--- src/rtl/mips_multicycle_main_fsm.sv ---
// Main control FSM of the multi-cycle MIPS core: sequences fetch, decode,
// execute, memory and writeback, and drives every datapath enable/select.
// Control outputs are decoded from the current state; the write strobes are
// additionally qualified by mem_ready/Zero and forced low while rst_n is low.
module mips_multicycle_main_fsm #(
   parameter int unsigned OP_WIDTH    = 6,
   parameter int unsigned ALUOP_WIDTH = 2,
   parameter int unsigned STATE_WIDTH = 4
) (
   input  logic                   clk,
   input  logic                   rst_n,
   input  logic [OP_WIDTH-1:0]    Op,
   input  logic                   Zero,
   input  logic                   mem_ready,
   output logic                   IorD,
   output logic                   MemWrite,
   output logic                   IRWrite,
   output logic                   RegDst,
   output logic                   MemtoReg,
   output logic                   RegWrite,
   output logic                   ALUSrcA,
   output logic [1:0]             ALUSrcB,
   output logic [ALUOP_WIDTH-1:0] ALUOp,
   output logic [1:0]             PCSrc,
   output logic                   PCEn,
   output logic                   illegal_op,
   output logic [STATE_WIDTH-1:0] state_o
);

   localparam logic [OP_WIDTH-1:0] OP_RTYPE = OP_WIDTH'(6'b000000);
   localparam logic [OP_WIDTH-1:0] OP_LW    = OP_WIDTH'(6'b100011);
   localparam logic [OP_WIDTH-1:0] OP_SW    = OP_WIDTH'(6'b101011);
   localparam logic [OP_WIDTH-1:0] OP_BEQ   = OP_WIDTH'(6'b000100);
   localparam logic [OP_WIDTH-1:0] OP_ADDI  = OP_WIDTH'(6'b001000);
   localparam logic [OP_WIDTH-1:0] OP_J     = OP_WIDTH'(6'b000010);

   localparam logic [ALUOP_WIDTH-1:0] ALU_ADD   = ALUOP_WIDTH'(2'b00);
   localparam logic [ALUOP_WIDTH-1:0] ALU_SUB   = ALUOP_WIDTH'(2'b01);
   localparam logic [ALUOP_WIDTH-1:0] ALU_FUNCT = ALUOP_WIDTH'(2'b10);

   typedef enum logic [STATE_WIDTH-1:0] {
      FETCH   = STATE_WIDTH'(0),
      DECODE  = STATE_WIDTH'(1),
      MEMADR  = STATE_WIDTH'(2),
      MEMRD   = STATE_WIDTH'(3),
      MEMWB   = STATE_WIDTH'(4),
      MEMWR   = STATE_WIDTH'(5),
      RTYPEEX = STATE_WIDTH'(6),
      RTYPEWB = STATE_WIDTH'(7),
      BEQEX   = STATE_WIDTH'(8),
      ADDIEX  = STATE_WIDTH'(9),
      ADDIWB  = STATE_WIDTH'(10),
      JEX     = STATE_WIDTH'(11)
   } state_t;

   state_t state, state_n;
   logic   pc_write;
   logic   branch;

   // State register; reset abandons any instruction in flight.
   always_ff @(posedge clk or negedge rst_n) begin
      if (!rst_n) state <= FETCH;
      else        state <= state_n;
   end

   // Next-state and control decode.
   always_comb begin
      state_n    = state;
      IorD       = 1'b0;
      MemWrite   = 1'b0;
      IRWrite    = 1'b0;
      RegDst     = 1'b0;
      MemtoReg   = 1'b0;
      RegWrite   = 1'b0;
      ALUSrcA    = 1'b0;
      ALUSrcB    = 2'b00;
      ALUOp      = ALU_ADD;
      PCSrc      = 2'b00;
      pc_write   = 1'b0;
      branch     = 1'b0;
      illegal_op = 1'b0;
      case (state)
         FETCH: begin
            ALUSrcB  = 2'b01;
            IRWrite  = mem_ready;
            pc_write = mem_ready;
            if (mem_ready) state_n = DECODE;
         end
         DECODE: begin
            ALUSrcB = 2'b11;
            if (Op == OP_LW || Op == OP_SW) state_n = MEMADR;
            else if (Op == OP_RTYPE)        state_n = RTYPEEX;
            else if (Op == OP_BEQ)          state_n = BEQEX;
            else if (Op == OP_ADDI)         state_n = ADDIEX;
            else if (Op == OP_J)            state_n = JEX;
            else begin
               illegal_op = 1'b1;
               state_n    = FETCH;
            end
         end
         MEMADR: begin
            ALUSrcA = 1'b1;
            ALUSrcB = 2'b10;
            state_n = (Op == OP_SW) ? MEMWR : MEMRD;
         end
         MEMRD: begin
            IorD = 1'b1;
            if (mem_ready) state_n = MEMWB;
         end
         MEMWB: begin
            MemtoReg = 1'b1;
            RegWrite = 1'b1;
            state_n  = FETCH;
         end
         MEMWR: begin
            IorD     = 1'b1;
            MemWrite = 1'b1;
            if (mem_ready) state_n = FETCH;
         end
         RTYPEEX: begin
            ALUSrcA = 1'b1;
            ALUOp   = ALU_FUNCT;
            state_n = RTYPEWB;
         end
         RTYPEWB: begin
            RegDst   = 1'b1;
            RegWrite = 1'b1;
            state_n  = FETCH;
         end
         BEQEX: begin
            ALUSrcA = 1'b1;
            ALUOp   = ALU_SUB;
            PCSrc   = 2'b01;
            branch  = 1'b1;
            state_n = FETCH;
         end
         ADDIEX: begin
            ALUSrcA = 1'b1;
            ALUSrcB = 2'b10;
            state_n = ADDIWB;
         end
         ADDIWB: begin
            RegWrite = 1'b1;
            state_n  = FETCH;
         end
         JEX: begin
            PCSrc    = 2'b10;
            pc_write = 1'b1;
            state_n  = FETCH;
         end
         default: state_n = FETCH;
      endcase
      PCEn = pc_write | (branch & Zero);
      // Strobes must stay quiet for the whole reset assertion.
      if (!rst_n) begin
         MemWrite   = 1'b0;
         IRWrite    = 1'b0;
         RegWrite   = 1'b0;
         PCEn       = 1'b0;
         illegal_op = 1'b0;
      end
   end

   assign state_o = state;

endmodule

--- config.mk ---
export PLATFORM = ihp-sg13g2
export DESIGN_NAME = mips_multicycle_main_fsm
export DESIGN_NICKNAME = d
export VERILOG_FILES = /design/src/rtl/mips_multicycle_main_fsm.sv
export SDC_FILE = /design/constraint.sdc
export NUM_CORES = 1
export LEC_CHECK = 0
export ABC_CLOCK_PERIOD_IN_PS = 850
export CORE_AREA = 20 20 83 86
export CTS_CLUSTER_DIAMETER = 60
export DETAILED_ROUTE_END_ITERATION = 7
export DIE_AREA = 0 0 103 106
export DONT_BUFFER_PORTS = 1
export GPL_TIMING_DRIVEN = 0
export PLACE_DENSITY = 0.33
export SLEW_MARGIN = 20
export SYNTH_ARGS = -nofsm -noshare
export SYNTH_HDL_FRONTEND = slang
export SYNTH_SLANG_ARGS = --single-unit
--- constraint.sdc ---
create_clock -name clk -period 0.85 [get_ports clk]
set_input_delay 0.1275 -clock clk [delete_from_list [all_inputs] [get_ports clk]]
set_output_delay 0.1275 -clock clk [all_outputs]
set_load 0.02 [all_outputs]
--- ihp-sg13g2_excerpts/config.mk ---
# Excerpt of ihp-sg13g2/config.mk
# A value set with ?= is a default, which the design's own settings replace.
export DONT_USE_CELLS += \
sg13g2_lgcp_1 \
sg13g2_sighold \
sg13g2_slgcp_1 \
sg13g2_dfrbp_2
export IO_PLACER_V ?= Metal2
export IO_PLACER_H ?= Metal3
export CORE_MARGIN ?= 17.5
export PLACE_DENSITY ?= 0.65
export MIN_ROUTING_LAYER    ?= Metal2
export MAX_ROUTING_LAYER    ?= Metal5
--- ihp-sg13g2_excerpts/tech.lef ---
# Excerpt of ihp-sg13g2/lef/sg13g2_tech.lef
LAYER Metal2
  TYPE ROUTING ;
  DIRECTION VERTICAL ;
  PITCH 0.48 ;
  WIDTH 0.20 ;
END Metal2
LAYER Metal3
  TYPE ROUTING ;
  DIRECTION HORIZONTAL ;
  PITCH 0.42 ;
  WIDTH 0.20 ;
END Metal3
LAYER Metal4
  TYPE ROUTING ;
  DIRECTION VERTICAL ;
  PITCH 0.48 ;
  WIDTH 0.20 ;
END Metal4
LAYER Metal5
  TYPE ROUTING ;
  DIRECTION HORIZONTAL ;
  PITCH 0.42 ;
  WIDTH 0.20 ;
END Metal5
# Excerpt of ihp-sg13g2/lef/sg13g2_stdcell.lef
SITE CoreSite
  CLASS CORE ;
  SIZE 0.48 BY 3.78 ;
END CoreSite
--- ihp-sg13g2_excerpts/setRC.tcl ---
# Excerpt of ihp-sg13g2/setRC.tcl
# kohm/um and pF/um, for estimates until the routed wires are extracted.
set_layer_rc -layer Metal2 -resistance 2.53519E-03 -capacitance 1.69121E-04
set_layer_rc -layer Metal3 -resistance 1.54329E-03 -capacitance 1.82832E-04
set_layer_rc -layer Metal4 -resistance 6.31424E-04 -capacitance 1.66454E-04
set_layer_rc -layer Metal5 -resistance 6.84051E-04 -capacitance 8.57431E-05
set_wire_rc -signal -resistance 2.07259E-03 -capacitance 1.73072E-04
set_wire_rc -clock -resistance 2.48603E-03 -capacitance 1.44812E-04
--- ihp-sg13g2_excerpts/cells.lib ---
/* Excerpt of the cell library that the flow read, with its values unchanged. Cells: for some kinds
   of gate, the type with the most total area after synthesis (run 1). Some cells of the worst setup
   path after synthesis (run 1) are included. Some of that path's arcs have their delay table, with
   only the index points near the path's slews and loads. Other cells, attributes and tables are
   omitted. */
/* ihp-sg13g2/lib/sg13g2_stdcell_typ_1p20V_25C.lib */
library (sg13g2_stdcell_typ_1p20V_25C) {
  delay_model : table_lookup;
  capacitive_load_unit (1,pf);
  leakage_power_unit : "1pW";
  time_unit : "1ns";
  voltage_unit : "1V";
  input_threshold_pct_fall : 50;
  input_threshold_pct_rise : 50;
  nom_temperature : 25;
  nom_voltage : 1.2;
  output_threshold_pct_fall : 50;
  output_threshold_pct_rise : 50;
  slew_lower_threshold_pct_fall : 20;
  slew_lower_threshold_pct_rise : 20;
  slew_upper_threshold_pct_fall : 80;
  slew_upper_threshold_pct_rise : 80;
  operating_conditions (sg13g2_stdcell_typ_1p20V_25C) {
    process : 1;
    temperature : 25;
    voltage : 1.2;
  }
  lu_table_template (TIMING_DELAY_7x7ds1) {
    variable_1 : input_net_transition;
    variable_2 : total_output_net_capacitance;
  }
  cell (sg13g2_buf_16) {
    area : 45.36;
    cell_leakage_power : 1385.39;
    pin (X) {
      direction : "output";
      function : "A";
      timing () {
        related_pin : "A";
        timing_sense : positive_unate;
        timing_type : combinational;
        cell_rise (TIMING_DELAY_7x7ds1) {
          index_1 ("0.0966, 0.174");
          index_2 ("0.001, 0.3744, 0.624");
          values ( \
            "0.09361, 0.168776, 0.212744", \
            "0.118026, 0.195208, 0.238981" \
          );
        }
      }
    }
    pin (A) {
      direction : "input";
      capacitance : 0.0170499;
      rise_capacitance : 0.0173358;
      fall_capacitance : 0.016764;
    }
  }
  cell (sg13g2_dfrbpq_1) {
    area : 48.9888;
    cell_leakage_power : 510.516;
    pin (Q) {
      direction : "output";
      function : "IQ";
      timing () {
        related_pin : "CLK";
        timing_sense : non_unate;
        timing_type : rising_edge;
        cell_rise (TIMING_DELAY_7x7ds1) {
          index_1 ("0.0186, 0.0966, 0.174");
          index_2 ("0.001, 0.0234, 0.039");
          values ( \
            "0.156312, 0.221556, 0.264872", \
            "0.193883, 0.259702, 0.303134", \
            "0.219552, 0.28525, 0.328671" \
          );
        }
      }
    }
    pin (CLK) {
      direction : "input";
      capacitance : 0.00276968;
      rise_capacitance : 0.00296935;
      fall_capacitance : 0.00253673;
    }
    pin (D) {
      direction : "input";
      capacitance : 0.00141962;
      rise_capacitance : 0.00140953;
      fall_capacitance : 0.00142972;
    }
    pin (RESET_B) {
      direction : "input";
      capacitance : 0.00508666;
      rise_capacitance : 0.00509659;
      fall_capacitance : 0.00507838;
    }
    ff (IQ,IQN) {
      clear : "RESET_B'";
      clocked_on : "CLK";
      next_state : "D";
    }
  }
  cell (sg13g2_nand2_1) {
    area : 7.2576;
    cell_leakage_power : 81.2456;
    pin (Y) {
      direction : "output";
      function : "!(A*B)";
    }
    pin (A) {
      direction : "input";
      capacitance : 0.00288593;
      rise_capacitance : 0.00292764;
      fall_capacitance : 0.00284422;
    }
    pin (B) {
      direction : "input";
      capacitance : 0.00297812;
      rise_capacitance : 0.00309603;
      fall_capacitance : 0.0028602;
    }
  }
  cell (sg13g2_nand2b_2) {
    area : 14.5152;
    pin (Y) {
      direction : "output";
      function : "!(!A_N*B)";
      timing () {
        related_pin : "B";
        timing_sense : negative_unate;
        timing_type : combinational;
        cell_fall (TIMING_DELAY_7x7ds1) {
          index_1 ("0.0186, 0.0966");
          index_2 ("0.001, 0.0468");
          values ( \
            "0.0274965, 0.129096", \
            "0.0485484, 0.170376" \
          );
        }
      }
    }
    pin (A_N) {
      direction : "input";
      capacitance : 0.00219968;
      rise_capacitance : 0.00223209;
      fall_capacitance : 0.00216728;
    }
    pin (B) {
      direction : "input";
      capacitance : 0.00561566;
      rise_capacitance : 0.00570838;
      fall_capacitance : 0.00552294;
    }
  }
  cell (sg13g2_nor2_1) {
    area : 7.2576;
    cell_leakage_power : 82.9235;
    pin (Y) {
      direction : "output";
      function : "!(A+B)";
      timing () {
        related_pin : "A";
        timing_sense : negative_unate;
        timing_type : combinational;
        cell_fall (TIMING_DELAY_7x7ds1) {
          index_1 ("0.174, 0.3294");
          index_2 ("0.001, 0.0234");
          values ( \
            "0.0665129, 0.158645", \
            "0.0866908, 0.21205" \
          );
        }
      }
    }
    pin (A) {
      direction : "input";
      capacitance : 0.00304068;
      rise_capacitance : 0.00301218;
      fall_capacitance : 0.00306918;
    }
    pin (B) {
      direction : "input";
      capacitance : 0.00291906;
      rise_capacitance : 0.00299277;
      fall_capacitance : 0.00284534;
    }
  }
  cell (sg13g2_nor2b_1) {
    area : 9.072;
    pin (Y) {
      direction : "output";
      function : "!(A+!B_N)";
      timing () {
        related_pin : "A";
        timing_sense : negative_unate;
        timing_type : combinational;
        cell_rise (TIMING_DELAY_7x7ds1) {
          index_1 ("0.0186, 0.0966");
          index_2 ("0.001, 0.0234, 0.039");
          values ( \
            "0.035322, 0.168088, 0.258256", \
            "0.0582541, 0.20336, 0.293643" \
          );
        }
      }
    }
    pin (A) {
      direction : "input";
      capacitance : 0.00292348;
      rise_capacitance : 0.00299738;
      fall_capacitance : 0.00284958;
    }
    pin (B_N) {
      direction : "input";
      capacitance : 0.00226593;
      rise_capacitance : 0.00229613;
      fall_capacitance : 0.00223574;
    }
  }
  cell (sg13g2_nor3_1) {
    area : 9.072;
    pin (Y) {
      direction : "output";
      function : "!(A+B+C)";
      timing () {
        related_pin : "C";
        timing_sense : negative_unate;
        timing_type : combinational;
        cell_rise (TIMING_DELAY_7x7ds1) {
          index_1 ("0.0186, 0.0966, 0.174");
          index_2 ("0.001, 0.0234");
          values ( \
            "0.05497, 0.255903", \
            "0.079928, 0.28532", \
            "0.0963977, 0.315647" \
          );
        }
      }
    }
    pin (A) {
      direction : "input";
      capacitance : 0.00301098;
      rise_capacitance : 0.00297013;
      fall_capacitance : 0.00305182;
    }
    pin (B) {
      direction : "input";
      capacitance : 0.00302226;
      rise_capacitance : 0.00301265;
      fall_capacitance : 0.00303188;
    }
    pin (C) {
      direction : "input";
      capacitance : 0.00289876;
      rise_capacitance : 0.00297618;
      fall_capacitance : 0.00282134;
    }
  }
  cell (sg13g2_o21ai_1) {
    area : 9.072;
    cell_leakage_power : 126.64;
    pin (Y) {
      direction : "output";
      function : "!((A1+A2)*B1)";
    }
    pin (A1) {
      direction : "input";
      capacitance : 0.00337155;
      rise_capacitance : 0.00346418;
      fall_capacitance : 0.00327892;
    }
    pin (A2) {
      direction : "input";
      capacitance : 0.0033406;
      rise_capacitance : 0.00352754;
      fall_capacitance : 0.00315366;
    }
    pin (B1) {
      direction : "input";
      capacitance : 0.00320963;
      rise_capacitance : 0.00329962;
      fall_capacitance : 0.00311964;
    }
  }
}
* Word-level counts from Yosys, hierarchy flattened
Cells that the tools add are included.
** Word-level totals
- Logic and storage cells :: 63
- Bits in registers :: 4
- Bits of input ports :: 10
- Output and inout bits :: 19
** Operators by class
- Equal/unequal tests :: 19
- Muxes and demuxes :: 33
- Bitwise operators :: 2
- Reductions and logical operators :: 8
** Operators with widths (count)
- $mux W4 :: 8
- $pmux W4 S7 :: 1
- $mux W1 :: 19
- $eq A4 B3 Y1 const B :: 4
- $eq A4 B4 Y1 const B :: 4
- $eq A6 B6 Y1 const B :: 2
- $eq A4 B2 Y1 const B :: 2
- $pmux W2 S2 :: 2
- $eq A6 B2 Y1 const B :: 1
- $eq A6 B3 Y1 const B :: 1
- $eq A6 B4 Y1 const B :: 1
- $logic_not A6 Y1 :: 1
- $ne A2 B2 Y1 const B :: 3
- $pmux W2 S3 :: 1
- $eq A4 B1 Y1 const B :: 1
- $logic_not A4 Y1 :: 1
- $reduce_or A2 Y1 :: 2
- $reduce_or A4 Y1 :: 1
- $mux W3 :: 1
- $reduce_and A3 Y1 :: 1
- $reduce_or A3 Y1 :: 1
- $pmux W1 S2 :: 1
- $and A1 B1 Y1 :: 1
- $logic_or A1 B1 Y1 :: 1
- $or A1 B1 Y1 :: 1

* Logic depth before layout (Yosys ltp)
Gate-level depths: netlist (run 1).
- Word-level depth :: 8
- Depth in mapped cells :: 6

* Least setup slack after synthesis (run 1)
No wires, ideal clock.
- Path kind :: reg-to-output
- Start point :: register state[2] (netlist: state_o[2])
- End point :: output RegWrite
- Setup slack :: -252 ps
- Data arrival time :: 975 ps
- Data required time :: 722 ps
- Buffers on the path :: 1
- Stages on the path, launching flop included :: 6
- Path through :: dfrbpq_1 buf_16 nand2b_2 nor3_1 nor2_1 nor2b_1
** Between the ends
- Longest elaborated chain between the ends :: 4
** Ends and longest elaborated chain
- start: declaration :: RTL line 56 : state_t state, state_n;
- start signal: assignment :: RTL line 63 : else state <= state_n;
- $eq A4 B4 Y1 or $eq A4 B3 Y1 (tied branches) :: RTL line 82 : case (state)
- $reduce_or A3 Y1 (no source line) (*)
- $mux W1 (*) :: RTL line 82
- $mux W1 (*) :: RTL line 155 : if (!rst_n) begin
- end: declaration :: RTL line 20 : output logic RegWrite,
Every way passes the cells marked *; elsewhere a longest branch is shown, timed or not.

* Worst setup path after layout (run 1)
- Start point :: register state[2] (netlist: state_o[2])
- End point :: output PCEn
** Between the ends
- Longest elaborated chain between the ends :: 5
** Ends and longest elaborated chain
- $eq A4 B4 Y1 :: RTL line 82
- $mux W1 :: RTL line 82
- $and A1 B1 Y1 :: RTL line 153 : PCEn = pc_write | (branch & Zero);
- $or A1 B1 Y1 (*) :: RTL line 153
- $mux W1 (*) :: RTL line 155
- end: declaration :: RTL line 25 : output logic PCEn,
Marks and branches as above.

* The excerpt's cells in the synthesized netlist (run 1)
** Cells by type
- dfrbpq_1 :: count 4, total area 196.0 µm²
- nor2_1 :: count 16, total area 116.1 µm²
- o21ai_1 :: count 8, total area 72.6 µm²
- nand2_1 :: count 7, total area 50.8 µm²
- buf_16 :: count 1, total area 45.4 µm²
- nor3_1 :: count 4, total area 36.3 µm²
- nand2b_2 :: count 2, total area 29.0 µm²
- nor2b_1 :: count 1, total area 9.1 µm²
- types not in the excerpt (22) :: count 34, total area 384.6 µm²
- total :: count 77, total area 939.8 µm²

* Worst setup path after synthesis (run 1), arc by arc
No wires, ideal clock.
** Start of the path
- Path kind :: reg-to-output
- Clock arrival at the launching flip-flop :: 0.0000 ns
** Arc by arc
- dfrbpq_1 :: pins CLK to Q, transitions rise to rise, input transition 0.0000 ns, load capacitance 0.0373 pF, cell delay 0.2511 ns
- buf_16 :: pins A to X, transitions rise to rise, input transition 0.1589 ns, load capacitance 0.0309 pF, cell delay 0.1194 ns
- nand2b_2 :: pins B to Y, transitions rise to fall, input transition 0.0284 ns, load capacitance 0.0178 pF, cell delay 0.0683 ns
- nor3_1 :: pins C to Y, transitions fall to rise, input transition 0.0687 ns, load capacitance 0.0230 pF, cell delay 0.2713 ns
- nor2_1 :: pins A to Y, transitions rise to fall, input transition 0.3192 ns, load capacitance 0.0028 pF, cell delay 0.0955 ns
- nor2b_1 :: pins A to Y, transitions fall to rise, input transition 0.0683 ns, load capacitance 0.0200 pF, cell delay 0.1692 ns
** End of the path
- Data arrival time :: 0.9749 ns
- Data required time :: 0.7225 ns
- Setup slack :: -0.2524 ns

==> results of run 1 <==
area by class of cell:
cell class	instances	area share, %
multi-input combinational	64	48.6
timing repair buffer	20	25.7
sequential	4	13.8
buffer	4	6.82
inverter	5	2.85
clock buffer	4	2.35
stage by stage:
| stage | instance area [sq um] | worst slack [ns] | TNS (ns) |
|---|---|---|---|
| 2_1_floorplan | 974 | -0.188 | -0.358 |
| 3_3_place_gp | 974 | -0.353 | -1.52 |
| 3_5_place_dp | 1000 | -0.488 | -4.23 |
| 4_1_cts | 1310 | -0.447 | -3.95 |
| 5_1_grt | 1460 | -0.495 | -5.46 |
| 6_report | 1460 | -0.431 | -4.42 |
layer usage:
metal / vias up / wire [um]
Metal2: 273 / 1530
Metal1: 317 / -
Metal5: - / 0
Metal3: 2 / 1300
Metal4: 0 / 2
worst register-to-register path, delay by kind of cell, from the launching register on:
family	cells	stage delay (ns)
buf+inv	4	0.30
compound gates	2	0.17
flops	1	0.23
simple gates	3	0.26
worst max path at each step:
stage	from	end	slack, ns	cells after the start
after floorplan	state_o[2]	PCEn	-0.19	5
after global placement	state_o[3]	PCEn	-0.35	4
after detailed placement	state_o[2]	PCEn	-0.49	6
after CTS	state_o[2]	PCEn	-0.45	6
after global routing	state_o[2]	PCEn	-0.50	6
final	state_o[2]	PCEn	-0.43	6
cell usage after synthesis, drive strengths merged:
library cell | instances | area [sq um]
a21o | 2 | 25.4
nand2 | 7 | 50.8
nand3 | 2 | 18.1
xnor2 | 1 | 14.5
inv | 5 | 29.0
dfrbpq | 4 | 196
nor3 | 5 | 52.6
nand4 | 2 | 21.8
o21ai | 8 | 72.6
a22oi | 2 | 21.7
a221oi | 1 | 14.5
nor4 | 2 | 32.7
a21oi | 4 | 36.3
nand2b | 4 | 47.2
nor2b | 1 | 9.07
xor2 | 1 | 14.5
or3 | 1 | 12.7
nor2 | 16 | 116
or2 | 3 | 29.0
and4 | 1 | 14.5
buf | 4 | 90.7
mux2 | 1 | 20.0
cell families (layout without fill, tap and decap cells):
group | count (synthesis) | in the layout | synth area share [%]
buf+inv | 9 | 33 | 12.7
compound gates | 17 | 17 | 18.1
simple gates | 44 | 44 | 43.1
flops | 4 | 4 | 20.9
mux | 1 | 1 | 2.12
xor+xnor | 2 | 2 | 3.09
report_power, final:
| group | total, uW | internal (uW) | switching [uW] |
|---|---|---|---|
| Clock | 131 | 82.0 | 48.4 |
| Combinational | 1590 | 891 | 702 |
| Sequential | 464 | 366 | 97.9 |
| Total | 2190 | 1340 | 848 |
repair_timing:
item,CTS,global route
hold buffers,0,0
setup endpoints to repair,19,19
gates resized for setup,34,15
setup buffers,10,7
gates cloned,0,0
pin swaps,17,15
==> report_table.html, run 1 <==
<table>
<tr><th>Metric</th><th>Value</th></tr>
<tr><th colspan="2">Power</th></tr>
<tr><td>Overall Power</td><td>2190 uW</td></tr>
<tr><td>Total power per unit cell area</td><td>1490 mW/mm^2</td></tr>
<tr><td>Largest vdd supply drop</td><td>10.8 mV</td></tr>
<tr><td>Static leakage</td><td>between 0.15 and 0.2 uW</td></tr>
<tr><th colspan="2">Critical path</th></tr>
<tr><td>Worst setup path category</td><td>reg -&gt; out</td></tr>
<tr><td>Number of cells traversed by the worst register-to-register path</td><td>9</td></tr>
<tr><td>Critical Path Slowest Stage Cell</td><td>nor4_2</td></tr>
<tr><td>Crit start category</td><td>register</td></tr>
<tr><td>R2r endpoint</td><td>state_o[2]</td></tr>
<tr><td>Max FO, Critical Path</td><td>4</td></tr>
<tr><td>Most common cell on crit path</td><td>buf_16</td></tr>
<tr><td>Data required, critical path</td><td>roughly 0.7 ns</td></tr>
<tr><td>Arrival time of the worst setup path</td><td>1.15 ns</td></tr>
<tr><td>Worst path top cell family by delay</td><td>simple AND/OR/NAND/NOR gates</td></tr>
<tr><td>Number of buffer and inverter stages on the critical path</td><td>3</td></tr>
<tr><td>Worst-case register-to-register setup slack</td><td>-0.22 ns</td></tr>
<tr><td>Cell-by-cell trace of the critical path</td><td>buf_16 &gt; buf_16 &gt; buf_1 &gt; or2_2 &gt; nor4_2 &gt; a21o_2</td></tr>
<tr><td>Startpoint of the worst register-to-register path</td><td>state_o[2]</td></tr>
<tr><td>Critical Path Sink Type</td><td>output pin</td></tr>
<tr><td>Worst path max stage delay</td><td>around 0.24 ns</td></tr>
<tr><th colspan="2">Floorplan</th></tr>
<tr><td>Number of well taps</td><td>0</td></tr>
<tr><td>Initial core utilization</td><td>about 25%</td></tr>
<tr><td>Placement row count</td><td>16</td></tr>
<tr><td>Y dimension of the die</td><td>106 um</td></tr>
<tr><td>Die extent in x</td><td>103 um</td></tr>
<tr><td>Number of top-level design ports</td><td>29</td></tr>
<tr><td>Core Area</td><td>0.00377 sq mm</td></tr>
<tr><td>DIE AREA</td><td>around 0.011 sq mm</td></tr>
<tr><th colspan="2">Synth</th></tr>
<tr><td>Synthesized instance count</td><td>between 70 and 80</td></tr>
<tr><td>Total standard cell area after synthesis</td><td>approximately 940 sq um</td></tr>
<tr><td>Avg Inst Size Synth</td><td>between 10 and 15 sq um</td></tr>
<tr><td>Net Count, Synth</td><td>87</td></tr>
<tr><td>Warning count from the yosys run</td><td>1</td></tr>
<tr><td>Share of synthesized area occupied by flip-flops and latches</td><td>a little over a fifth</td></tr>
<tr><td>Register bit count reported by yosys</td><td>4</td></tr>
<tr><td>Synth unique cells</td><td>30</td></tr>
<tr><th colspan="2">Global route</th></tr>
<tr><td>Total congestion overflow</td><td>0</td></tr>
<tr><td>Number of antenna violations at the first check in global routing</td><td>0</td></tr>
<tr><td>Vias in the first global route</td><td>approximately 600</td></tr>
<tr><td>Most Crowded Layer GR</td><td>Metal2</td></tr>
<tr><td>Overall global routing resource usage</td><td>3.59%</td></tr>
<tr><td>Global-route wire length before repair</td><td>~4200 um</td></tr>
<tr><td>Maximum number of pins on one net before global-route repair</td><td>9</td></tr>
<tr><td>Metal2 track utilization from global routing</td><td>under 10%</td></tr>
<tr><td>Global Route Metal3 Usage</td><td>under 10%</td></tr>
<tr><td>Metal4 global-route usage</td><td>0%</td></tr>
<tr><th colspan="2">Job</th></tr>
<tr><td>Max-capacitance violation count</td><td>0</td></tr>
<tr><th colspan="2">Timing</th></tr>
<tr><td>Least-Margin Pin Slew</td><td>0.291 ns</td></tr>
<tr><td>Fin. max-slew vios</td><td>0</td></tr>
<tr><td>Max-Slew Margin vs Limit</td><td>between 80% and 90%</td></tr>
<tr><td>Worst hold slack</td><td>0.0836 ns</td></tr>
<tr><td>Fmax</td><td>approximately 780 MHz</td></tr>
<tr><td>Share of the cycle needed by the critical path after routing</td><td>151%</td></tr>
<tr><td>Setup violators final</td><td>18</td></tr>
<tr><td>Time the worst path needs with I/O delays and setup</td><td>between 1 and 1.5 ns</td></tr>
<tr><td>Final hold violation count</td><td>0</td></tr>
<tr><td>Worst-case setup margin in the final layout</td><td>-0.431 ns</td></tr>
<tr><td>Unrepaired setup endpoints after global routing</td><td>yes</td></tr>
<tr><td>Number of max-fanout violations in the final report</td><td>0</td></tr>
<tr><td>Max Clock Skew</td><td>0.00494 ns</td></tr>
<tr><th colspan="2">Routing</th></tr>
<tr><td>DR DRC count</td><td>0</td></tr>
<tr><td>DR WL/cell</td><td>28.0 um</td></tr>
<tr><td>Total wire length after detailed routing</td><td>between 2000 and 3000 um</td></tr>
<tr><td>Mean number of vias per cell</td><td>slightly below 6</td></tr>
<tr><td>Detailed-routing iteration count for the pre-antenna-repair pass</td><td>4</td></tr>
<tr><td>Total via count in the routed design</td><td>592</td></tr>
<tr><td>Number of nets still failing antenna checks after routing</td><td>0</td></tr>
<tr><td>Iter 0 DRT Violations</td><td>14</td></tr>
<tr><th colspan="2">Placed design</th></tr>
<tr><td>Port Buf Inserts</td><td>0</td></tr>
<tr><td>Half-perimeter wire length after placement</td><td>2280 um</td></tr>
<tr><td>Final weighted congestion of routability-driven global placement</td><td>about 0.5</td></tr>
<tr><td># placed instances</td><td>81</td></tr>
<tr><th colspan="2">Outcome</th></tr>
<tr><td>Run status</td><td>finished with violations</td></tr>
<tr><td>Violated checks</td><td>setup timing</td></tr>
<tr><th colspan="2">Clock tree</th></tr>
<tr><td>Clock sink count</td><td>4</td></tr>
<tr><td>Insertion delay to the later sink of the worst-skew pair</td><td>approximately 0.14 ns</td></tr>
<tr><td>Max clock buf depth</td><td>2</td></tr>
<tr><td>TritonCTS clock tree</td><td>done</td></tr>
<tr><td>Cell at the root of the clock tree</td><td>buf_2</td></tr>
<tr><td>CTS H-tree lvls</td><td>1</td></tr>
<tr><td>Clock-pin slew on the worst setup and hold paths</td><td>roughly 0.03 ns</td></tr>
<tr><td>Clock buffer count from CTS</td><td>3</td></tr>
<tr><th colspan="2">Layout</th></tr>
<tr><td>FF+latch area</td><td>approximately 200 sq um</td></tr>
<tr><td>Count of inserted antenna diode cells</td><td>0</td></tr>
<tr><td>Area growth syn-to-layout</td><td>55.8%</td></tr>
<tr><td>Flip-flop count of the largest register, all copies and words added</td><td>4</td></tr>
<tr><td>Footprint of the multi-input gates</td><td>711 sq um</td></tr>
<tr><td>Core occupancy in the finished layout</td><td>38.8%</td></tr>
<tr><td>Number of fill cells</td><td>roughly 250</td></tr>
<tr><td>Share of post-route cells with drive strength above 1</td><td>a little under half</td></tr>
<tr><td>Highest-count cells in the layout ignoring fill and taps</td><td>10 x nor2_2, 10 x buf_1, 8 x o21ai_1</td></tr>
<tr><td>Count of nets after finishing</td><td>about 110</td></tr>
<tr><td>Final cell count without fillers</td><td>approximately 100</td></tr>
<tr><th colspan="2">Min path</th></tr>
<tr><td>Type of the tightest min-delay check</td><td>in -&gt; async</td></tr>
</table>
Note: power is estimated with default switching activity, not from simulation.
==> inputs of run 2 (changes only) <==
--- a/config.mk
+++ b/config.mk
@@ -5,14 +5,14 @@
 export SDC_FILE = /design/constraint.sdc
 export NUM_CORES = 1
 export LEC_CHECK = 0
-export ABC_CLOCK_PERIOD_IN_PS = 850
+export ABC_CLOCK_PERIOD_IN_PS = 1150
 export CORE_AREA = 20 20 83 86
 export CTS_CLUSTER_DIAMETER = 60
 export DETAILED_ROUTE_END_ITERATION = 7
 export DIE_AREA = 0 0 103 106
 export DONT_BUFFER_PORTS = 1
 export GPL_TIMING_DRIVEN = 0
-export PLACE_DENSITY = 0.33
+export PLACE_DENSITY = 0.34
 export SLEW_MARGIN = 20
 export SYNTH_ARGS = -nofsm -noshare
 export SYNTH_HDL_FRONTEND = slang
==> constraint.sdc (replaced) <==
create_clock -name clk -period 1.15 [get_ports clk]
set_input_delay 0.1725 -clock clk [delete_from_list [all_inputs] [get_ports clk]]
set_output_delay 0.1725 -clock clk [all_outputs]
set_load 0.02 [all_outputs]
==> report_table.html, run 2 (synthesis gave the netlist of run 1 again) <==
<table>
<tr><th>Metric</th><th>Value</th></tr>
<tr><th colspan="2">Outcome</th></tr>
<tr><td>Run status</td><td>finished with violations</td></tr>
<tr><td>Violated checks</td><td>setup timing</td></tr>
<tr><th colspan="2">Floorplan</th></tr>
<tr><td>DIE AREA</td><td>around 0.011 sq mm</td></tr>
<tr><td>Number of top-level design ports</td><td>29</td></tr>
<tr><td>Die extent in x</td><td>just over 100 um</td></tr>
<tr><td>Initial core utilization</td><td>about a quarter</td></tr>
<tr><td>Placement row count</td><td>16</td></tr>
<tr><td>Number of well taps</td><td>0</td></tr>
<tr><td>Y dimension of the die</td><td>about 110 um</td></tr>
<tr><td>Core Area</td><td>roughly 0.0038 sq mm</td></tr>
<tr><th colspan="2">Timing</th></tr>
<tr><td>Fin. max-slew vios</td><td>0</td></tr>
<tr><td>Time the worst path needs with I/O delays and setup</td><td>roughly 1.3 ns</td></tr>
<tr><td>Max-Slew Margin vs Limit</td><td>between 80% and 90%</td></tr>
<tr><td>Final hold violation count</td><td>0</td></tr>
<tr><td>Fmax</td><td>slightly below 800 MHz</td></tr>
<tr><td>Number of max-fanout violations in the final report</td><td>0</td></tr>
<tr><td>Unrepaired setup endpoints after global routing</td><td>yes</td></tr>
<tr><td>Setup violators final</td><td>3</td></tr>
<tr><td>Least-Margin Pin Slew</td><td>~0.32 ns</td></tr>
<tr><td>Worst-case setup margin in the final layout</td><td>-0.116 ns</td></tr>
<tr><td>Max Clock Skew</td><td>approximately 0.0026 ns</td></tr>
<tr><td>Total negative setup slack</td><td>-0.193 ns</td></tr>
<tr><td>Share of the cycle needed by the critical path after routing</td><td>110%</td></tr>
<tr><th colspan="2">Layout</th></tr>
<tr><td>Count of inserted antenna diode cells</td><td>0</td></tr>
<tr><td>Count of nets after finishing</td><td>roughly 110</td></tr>
<tr><td>Leading cell type in the layout, fill and taps excluded</td><td>nor2_1</td></tr>
<tr><td>Area growth syn-to-layout</td><td>25.9%</td></tr>
<tr><td>Flip-flop count of the largest register, all copies and words added</td><td>4</td></tr>
<tr><td>Highest-count cells in the layout ignoring fill and taps</td><td>12 x nor2_1, 10 x buf_1, 8 x o21ai_1</td></tr>
<tr><td>Share of post-route cells with drive strength above 1</td><td>about a third</td></tr>
<tr><th colspan="2">Clock tree</th></tr>
<tr><td>Clock-pin slew on the worst setup and hold paths</td><td>around 0.030 ns</td></tr>
<tr><td>Insertion delay to the later sink of the worst-skew pair</td><td>0.14 ns</td></tr>
<tr><td>Cell at the root of the clock tree</td><td>buf_2</td></tr>
<tr><td>TritonCTS clock tree</td><td>done</td></tr>
<tr><td>Max clock buf depth</td><td>2</td></tr>
<tr><td>CTS H-tree lvls</td><td>1</td></tr>
<tr><td>Clock buffer count from CTS</td><td>3</td></tr>
<tr><td>Clock sink count</td><td>4</td></tr>
<tr><th colspan="2">Routing</th></tr>
<tr><td>Total wire length after detailed routing</td><td>around 2700 um</td></tr>
<tr><td>Routed length on Metal3</td><td>~1200 um</td></tr>
<tr><td>Total Metal4 wirelength after detailed routing</td><td>~3 um</td></tr>
<tr><td>Wl on Metal2</td><td>about 1500 um</td></tr>
<tr><td>DR DRC count</td><td>0</td></tr>
<tr><td>Number of nets still failing antenna checks after routing</td><td>0</td></tr>
<tr><td>DR WL/cell</td><td>29.6 um</td></tr>
<tr><td>Detailed-routing iteration count for the pre-antenna-repair pass</td><td>3</td></tr>
<tr><td>Mean number of vias per cell</td><td>6.26</td></tr>
<tr><td>Iter 0 DRT Violations</td><td>25</td></tr>
<tr><td>Total via count in the routed design</td><td>roughly 580</td></tr>
<tr><th colspan="2">Min path</th></tr>
<tr><td>Type of the tightest min-delay check</td><td>in -&gt; async</td></tr>
<tr><th colspan="2">Critical path</th></tr>
<tr><td>Arrival time of the worst setup path</td><td>1.09 ns</td></tr>
<tr><td>Crit start category</td><td>register</td></tr>
<tr><td>Worst setup path category</td><td>reg -&gt; out</td></tr>
<tr><td>Max FO, Critical Path</td><td>5</td></tr>
<tr><td>Number of cells traversed by the worst register-to-register path</td><td>7</td></tr>
<tr><td>Critical Path Sink Type</td><td>output pin</td></tr>
<tr><td>Data required, critical path</td><td>0.98 ns</td></tr>
<tr><th colspan="2">Global route</th></tr>
<tr><td>Number of antenna violations at the first check in global routing</td><td>0</td></tr>
<tr><td>Overall global routing resource usage</td><td>3.73%</td></tr>
<tr><td>Global-route wire length before repair</td><td>4400 um</td></tr>
<tr><td>Maximum number of pins on one net before global-route repair</td><td>9</td></tr>
<tr><td>Vias in the first global route</td><td>between 600 and 700</td></tr>
<tr><td>Total congestion overflow</td><td>0</td></tr>
<tr><th colspan="2">Placed design</th></tr>
<tr><td>Final weighted congestion of routability-driven global placement</td><td>roughly 0.52</td></tr>
<tr><td>Post-placement setup slack</td><td>-0.377 ns</td></tr>
<tr><td>Port Buf Inserts</td><td>0</td></tr>
<tr><td>Half-perimeter wire length after placement</td><td>2210 um</td></tr>
<tr><th colspan="2">Power</th></tr>
<tr><td>Total power per unit cell area</td><td>1060 mW/mm^2</td></tr>
<tr><td>Largest vdd supply drop</td><td>~4.9 mV</td></tr>
<tr><td>Static leakage</td><td>around 0.16 uW</td></tr>
<tr><th colspan="2">Job</th></tr>
<tr><td>Max-capacitance violation count</td><td>0</td></tr>
</table>
-- run 2: path summary, 6_finish.rpt --
path	from	slack, ns	endpoint
max	state_o[2]	-0.12	PCEn
min	rst_n	0.13	state_o[2]
max reg2reg	state_o[2]	0.16	state_o[0]
min reg2reg	state_o[3]	0.32	state_o[3]
max in group asynchronous	rst_n	1.00	state_o[3]
min in group clk	mem_ready	0.18	state_o[2]
-- run 2: cell type report --
cell class                 count  area, sq um
fill                         287         2590
buffer                         4         90.7
sequential                     4          201
inverter                       5         39.9
timing repair buffer          13          149
multi-input combinational     64          675
clock buffer                   3         27.2
-- run 2: per-stage QoR --
stage	total power, uW	hold slack (ns)	util, %	instances	area [sq um]
after CTS	1280	0.131	31.4	93	1190
after global placement	949	0.275	24.9	77	940
after global routing	1360	0.124	31.3	93	1180
after detailed placement	962	0.275	25.7	81	969
final	1250	0.130	31.3	93	1180
after floorplan	825	0.270	-	77	940
-- run 2: where the power goes --
| group | switching, uW | total [uW] | internal (uW) |
|---|---|---|---|
| clock network | 35.1 | 86.0 | 50.8 |
| registers | 68.6 | 339 | 271 |
| logic | 449 | 824 | 375 |
| total | 553 | 1250 | 697 |
-- run 2: repair_timing --
action | 4_1_cts | 5_1_grt
endpoints found under the setup margin | 16 | 13
setup buffers | 9 | 3
pin swaps | 7 | 6
hold buffers | 0 | 0
hold endpoints to repair | 0 | 0
gates resized for setup | 21 | 7
-- run 2: routing by layer --
metal | part of all wire (%) | track usage [%]
Metal2 | 55 | 9.89
Metal3 | 45 | 5.66
Metal4 | 0.11 | 0
Metal5 | 0 | 0
-- run 2: critical path: stages (launching register included) --
cell and delay, ns:
dfrbpq_2 0.23, buf_16 0.09, nand2b_2 0.12, nor3_2 0.21, a21o_1 0.16, a21o_2 0.14
==> inputs of run 3 (changes only) <==
--- a/config.mk
+++ b/config.mk
@@ -5,6 +5,7 @@
 export SDC_FILE = /design/constraint.sdc
 export NUM_CORES = 1
 export LEC_CHECK = 0
+export ABC_AREA = 1
 export ABC_CLOCK_PERIOD_IN_PS = 1150
 export CORE_AREA = 20 20 83 86
 export CTS_CLUSTER_DIAMETER = 60
@@ -12,7 +13,7 @@
 export DIE_AREA = 0 0 103 106
 export DONT_BUFFER_PORTS = 1
 export GPL_TIMING_DRIVEN = 0
-export PLACE_DENSITY = 0.34
+export PLACE_DENSITY = 0.35
 export SLEW_MARGIN = 20
 export SYNTH_ARGS = -nofsm -noshare
 export SYNTH_HDL_FRONTEND = slang
==> report_table.html, run 3 <==
<table>
<tr><th>Metric</th><th>Value</th></tr>
<tr><th colspan="2">Outcome</th></tr>
<tr><td>Run status</td><td>finished, final reports clean</td></tr>
<tr><th colspan="2">Power</th></tr>
<tr><td>Largest vdd supply drop</td><td>3.40 mV</td></tr>
<tr><td>Static leakage</td><td>0.162 uW</td></tr>
<tr><td>Overall Power</td><td>around 1100 uW</td></tr>
<tr><td>Total power per unit cell area</td><td>between 800 and 900 mW/mm^2</td></tr>
<tr><th colspan="2">Global route</th></tr>
<tr><td>Vias in the first global route</td><td>around 610</td></tr>
<tr><td>Global-route wire length before repair</td><td>about 4000 um</td></tr>
<tr><td>Number of antenna violations at the first check in global routing</td><td>0</td></tr>
<tr><td>Total congestion overflow</td><td>0</td></tr>
<tr><td>Overall global routing resource usage</td><td>roughly 3.4%</td></tr>
<tr><td>Maximum number of pins on one net before global-route repair</td><td>9</td></tr>
<tr><th colspan="2">Floorplan</th></tr>
<tr><td>Core Area</td><td>0.00377 sq mm</td></tr>
<tr><td>Number of top-level design ports</td><td>29</td></tr>
<tr><td>Die extent in x</td><td>103 um</td></tr>
<tr><td>DIE AREA</td><td>between 0.01 and 0.015 sq mm</td></tr>
<tr><td>Placement row count</td><td>16</td></tr>
<tr><td>Y dimension of the die</td><td>~110 um</td></tr>
<tr><td>Number of well taps</td><td>0</td></tr>
<tr><td>Initial core utilization</td><td>25.7%</td></tr>
<tr><th colspan="2">Critical path</th></tr>
<tr><td>Critical Path Sink Type</td><td>output pin</td></tr>
<tr><td>Crit start category</td><td>register</td></tr>
<tr><td>Worst-case register-to-register setup slack</td><td>roughly 0.070 ns</td></tr>
<tr><td>Worst setup path category</td><td>reg -&gt; out</td></tr>
<tr><td>Data required, critical path</td><td>between 0.9 and 1 ns</td></tr>
<tr><td>Number of cells traversed by the worst register-to-register path</td><td>7</td></tr>
<tr><td>Max FO, Critical Path</td><td>8</td></tr>
<tr><td>Arrival time of the worst setup path</td><td>about 0.96 ns</td></tr>
<tr><th colspan="2">Clock tree</th></tr>
<tr><td>Cell at the root of the clock tree</td><td>buf_2</td></tr>
<tr><td>Total of hold buffers inserted after clock tree synthesis</td><td>0</td></tr>
<tr><td>Max clock buf depth</td><td>2</td></tr>
<tr><td>Insertion delay to the later sink of the worst-skew pair</td><td>between 0.1 and 0.15 ns</td></tr>
<tr><td>CTS H-tree lvls</td><td>1</td></tr>
<tr><td>Clock-pin slew on the worst setup and hold paths</td><td>approximately 0.03 ns</td></tr>
<tr><td>TritonCTS clock tree</td><td>done</td></tr>
<tr><td>Clock sink count</td><td>4</td></tr>
<tr><td>Clock buffer count from CTS</td><td>3</td></tr>
<tr><th colspan="2">Layout</th></tr>
<tr><td>Share of post-route cells with drive strength above 1</td><td>31.0%</td></tr>
<tr><td>FF+latch area</td><td>203 sq um</td></tr>
<tr><td>Core occupancy in the finished layout</td><td>31.2%</td></tr>
<tr><td>Highest-count cells in the layout ignoring fill and taps</td><td>17 x buf_1, 16 x nand2_1, 15 x inv_1</td></tr>
<tr><td>Flip-flop count of the largest register, all copies and words added</td><td>4</td></tr>
<tr><td>Count of inserted antenna diode cells</td><td>0</td></tr>
<tr><td>Count of nets after finishing</td><td>128</td></tr>
<tr><td>Area growth syn-to-layout</td><td>21.5%</td></tr>
<tr><td>Number of fill cells</td><td>between 200 and 300</td></tr>
<tr><td>Leading cell type in the layout, fill and taps excluded</td><td>buf_1</td></tr>
<tr><td>Footprint of the multi-input gates</td><td>between 700 and 800 sq um</td></tr>
<tr><th colspan="2">Synth</th></tr>
<tr><td>Warning count from the yosys run</td><td>1</td></tr>
<tr><td>Total standard cell area after synthesis</td><td>about 970 sq um</td></tr>
<tr><td>Net Count, Synth</td><td>around 110</td></tr>
<tr><td>Share of synthesized area occupied by flip-flops and latches</td><td>between 20% and 30%</td></tr>
<tr><td>Biggest area contributors in the synthesized netlist</td><td>dfrbpq_1 20%, nand2_1 13%, nor2_1 11%</td></tr>
<tr><td>Synthesized instance count</td><td>97</td></tr>
<tr><td>Synth unique cells</td><td>20</td></tr>
<tr><td>Primary FF master, synth</td><td>dfrbpq_1</td></tr>
<tr><td>Most instantiated cells after synthesis</td><td>17 x inv_1, 17 x nand2_1, 15 x nor2_1</td></tr>
<tr><td>Register bit count reported by yosys</td><td>4</td></tr>
<tr><td>Avg Inst Size Synth</td><td>9.99 sq um</td></tr>
<tr><td>Area share of the largest cell type after synthesis</td><td>between 20% and 30%</td></tr>
<tr><td>Biggest area consumer among synthesized cells</td><td>dfrbpq_1</td></tr>
<tr><th colspan="2">Timing</th></tr>
<tr><td>Final hold violation count</td><td>0</td></tr>
<tr><td>Setup violators final</td><td>0</td></tr>
<tr><td>Max-Slew Margin vs Limit</td><td>about nine tenths</td></tr>
<tr><td>Fmax</td><td>around 880 MHz</td></tr>
<tr><td>Time the worst path needs with I/O delays and setup</td><td>approximately 1.1 ns</td></tr>
<tr><td>Least-Margin Pin Slew</td><td>0.298 ns</td></tr>
<tr><td>Unrepaired setup endpoints after global routing</td><td>yes</td></tr>
<tr><td>Worst hold slack</td><td>roughly 0.13 ns</td></tr>
<tr><td>Number of max-fanout violations in the final report</td><td>0</td></tr>
<tr><td>Fin. max-slew vios</td><td>0</td></tr>
<tr><td>Max Clock Skew</td><td>0.000900 ns</td></tr>
<tr><td>Share of the cycle needed by the critical path after routing</td><td>98.7%</td></tr>
<tr><th colspan="2">Placed design</th></tr>
<tr><td>Port Buf Inserts</td><td>0</td></tr>
<tr><td>Half-perimeter wire length after placement</td><td>roughly 2100 um</td></tr>
<tr><td>Final weighted congestion of routability-driven global placement</td><td>0.491</td></tr>
<tr><th colspan="2">Routing</th></tr>
<tr><td>DR DRC count</td><td>0</td></tr>
<tr><td>Number of nets still failing antenna checks after routing</td><td>0</td></tr>
<tr><td>Mean number of vias per cell</td><td>5.23</td></tr>
<tr><td>Total via count in the routed design</td><td>between 600 and 700</td></tr>
<tr><td>DR WL/cell</td><td>~23 um</td></tr>
<tr><td>Iter 0 DRT Violations</td><td>50</td></tr>
<tr><td>Detailed-routing iteration count for the pre-antenna-repair pass</td><td>4</td></tr>
<tr><td>Total wire length after detailed routing</td><td>approximately 2700 um</td></tr>
<tr><th colspan="2">Job</th></tr>
<tr><td>Max-capacitance violation count</td><td>0</td></tr>
<tr><th colspan="2">Min path</th></tr>
<tr><td>Type of the tightest min-delay check</td><td>in -&gt; async</td></tr>
</table>
-- run 3: worst max-delay path, cell delays in order (launching register included) --
cell and delay [ns]:
dfrbpq_2 0.29, inv_4 0.05, nor3_2 0.27, a21oi_2 0.09
nand3b_1 0.13
-- run 3: final cells by class --
class / count / share of cell area, %
Buffer: 1 / 0.616
Clock buffer: 3 / 2.31
Inverter: 18 / 9.71
Multi-Input combinational cell: 74 / 60.2
Sequential cell: 4 / 17.3
Timing Repair Buffer: 16 / 9.86
-- run 3: worst paths after layout --
kind | startpoint | end
max reg2reg | state_o[1] | state_o[1]
min in group clk | Op[3] | state_o[3]
min reg2reg | state_o[3] | state_o[3]
max in group asynchronous | rst_n | state_o[2]
max | state_o[1] | ALUSrcA
min | rst_n | state_o[1]
-- run 3: per-stage QoR --
| stage | setup TNS, ns | worst slack, ns | cell area [sq um] | instances |
|---|---|---|---|---|
| 2_1_floorplan | 0 | 0.0371 | 969 | 97 |
| 3_3_place_gp | -0.260 | -0.178 | 969 | 97 |
| 3_5_place_dp | -0.192 | -0.141 | 969 | 97 |
| 4_1_cts | -0.0144 | -0.0108 | 1120 | 110 |
| 5_1_grt | -0.131 | -0.0499 | 1180 | 116 |
| 6_report | 0 | 0.0148 | 1180 | 116 |
-- run 3: what timing repair did --
item,CTS,global route
setup endpoints to repair,6,7
cloned,0,0
gates resized for setup,14,5
setup buffers,10,7
pin swaps,6,7
-- run 3: cell families (layout without fill, tap and decap cells) --
logic type	count (synthesis)	after routing	share of synthesized area, %
AND/OR/NAND/NOR	69	69	63.7
buffers and inverters	19	38	11.4
AO/OA/AOI/OAI	5	5	4.68
flip-flops	4	4	20.2
-- run 3: metal layers --
metal   track usage, %  wire, um  vias up
Metal5               0         0        -
Metal4               0        15        0
Metal3            5.23      1140        6
Metal2            9.01      1530      263
Metal1               -         -      338
-- run 3: power breakdown --
group | switching (uW) | internal [uW]
clock | 32.2 | 50.8
combinational | 363 | 240
sequential | 102 | 265
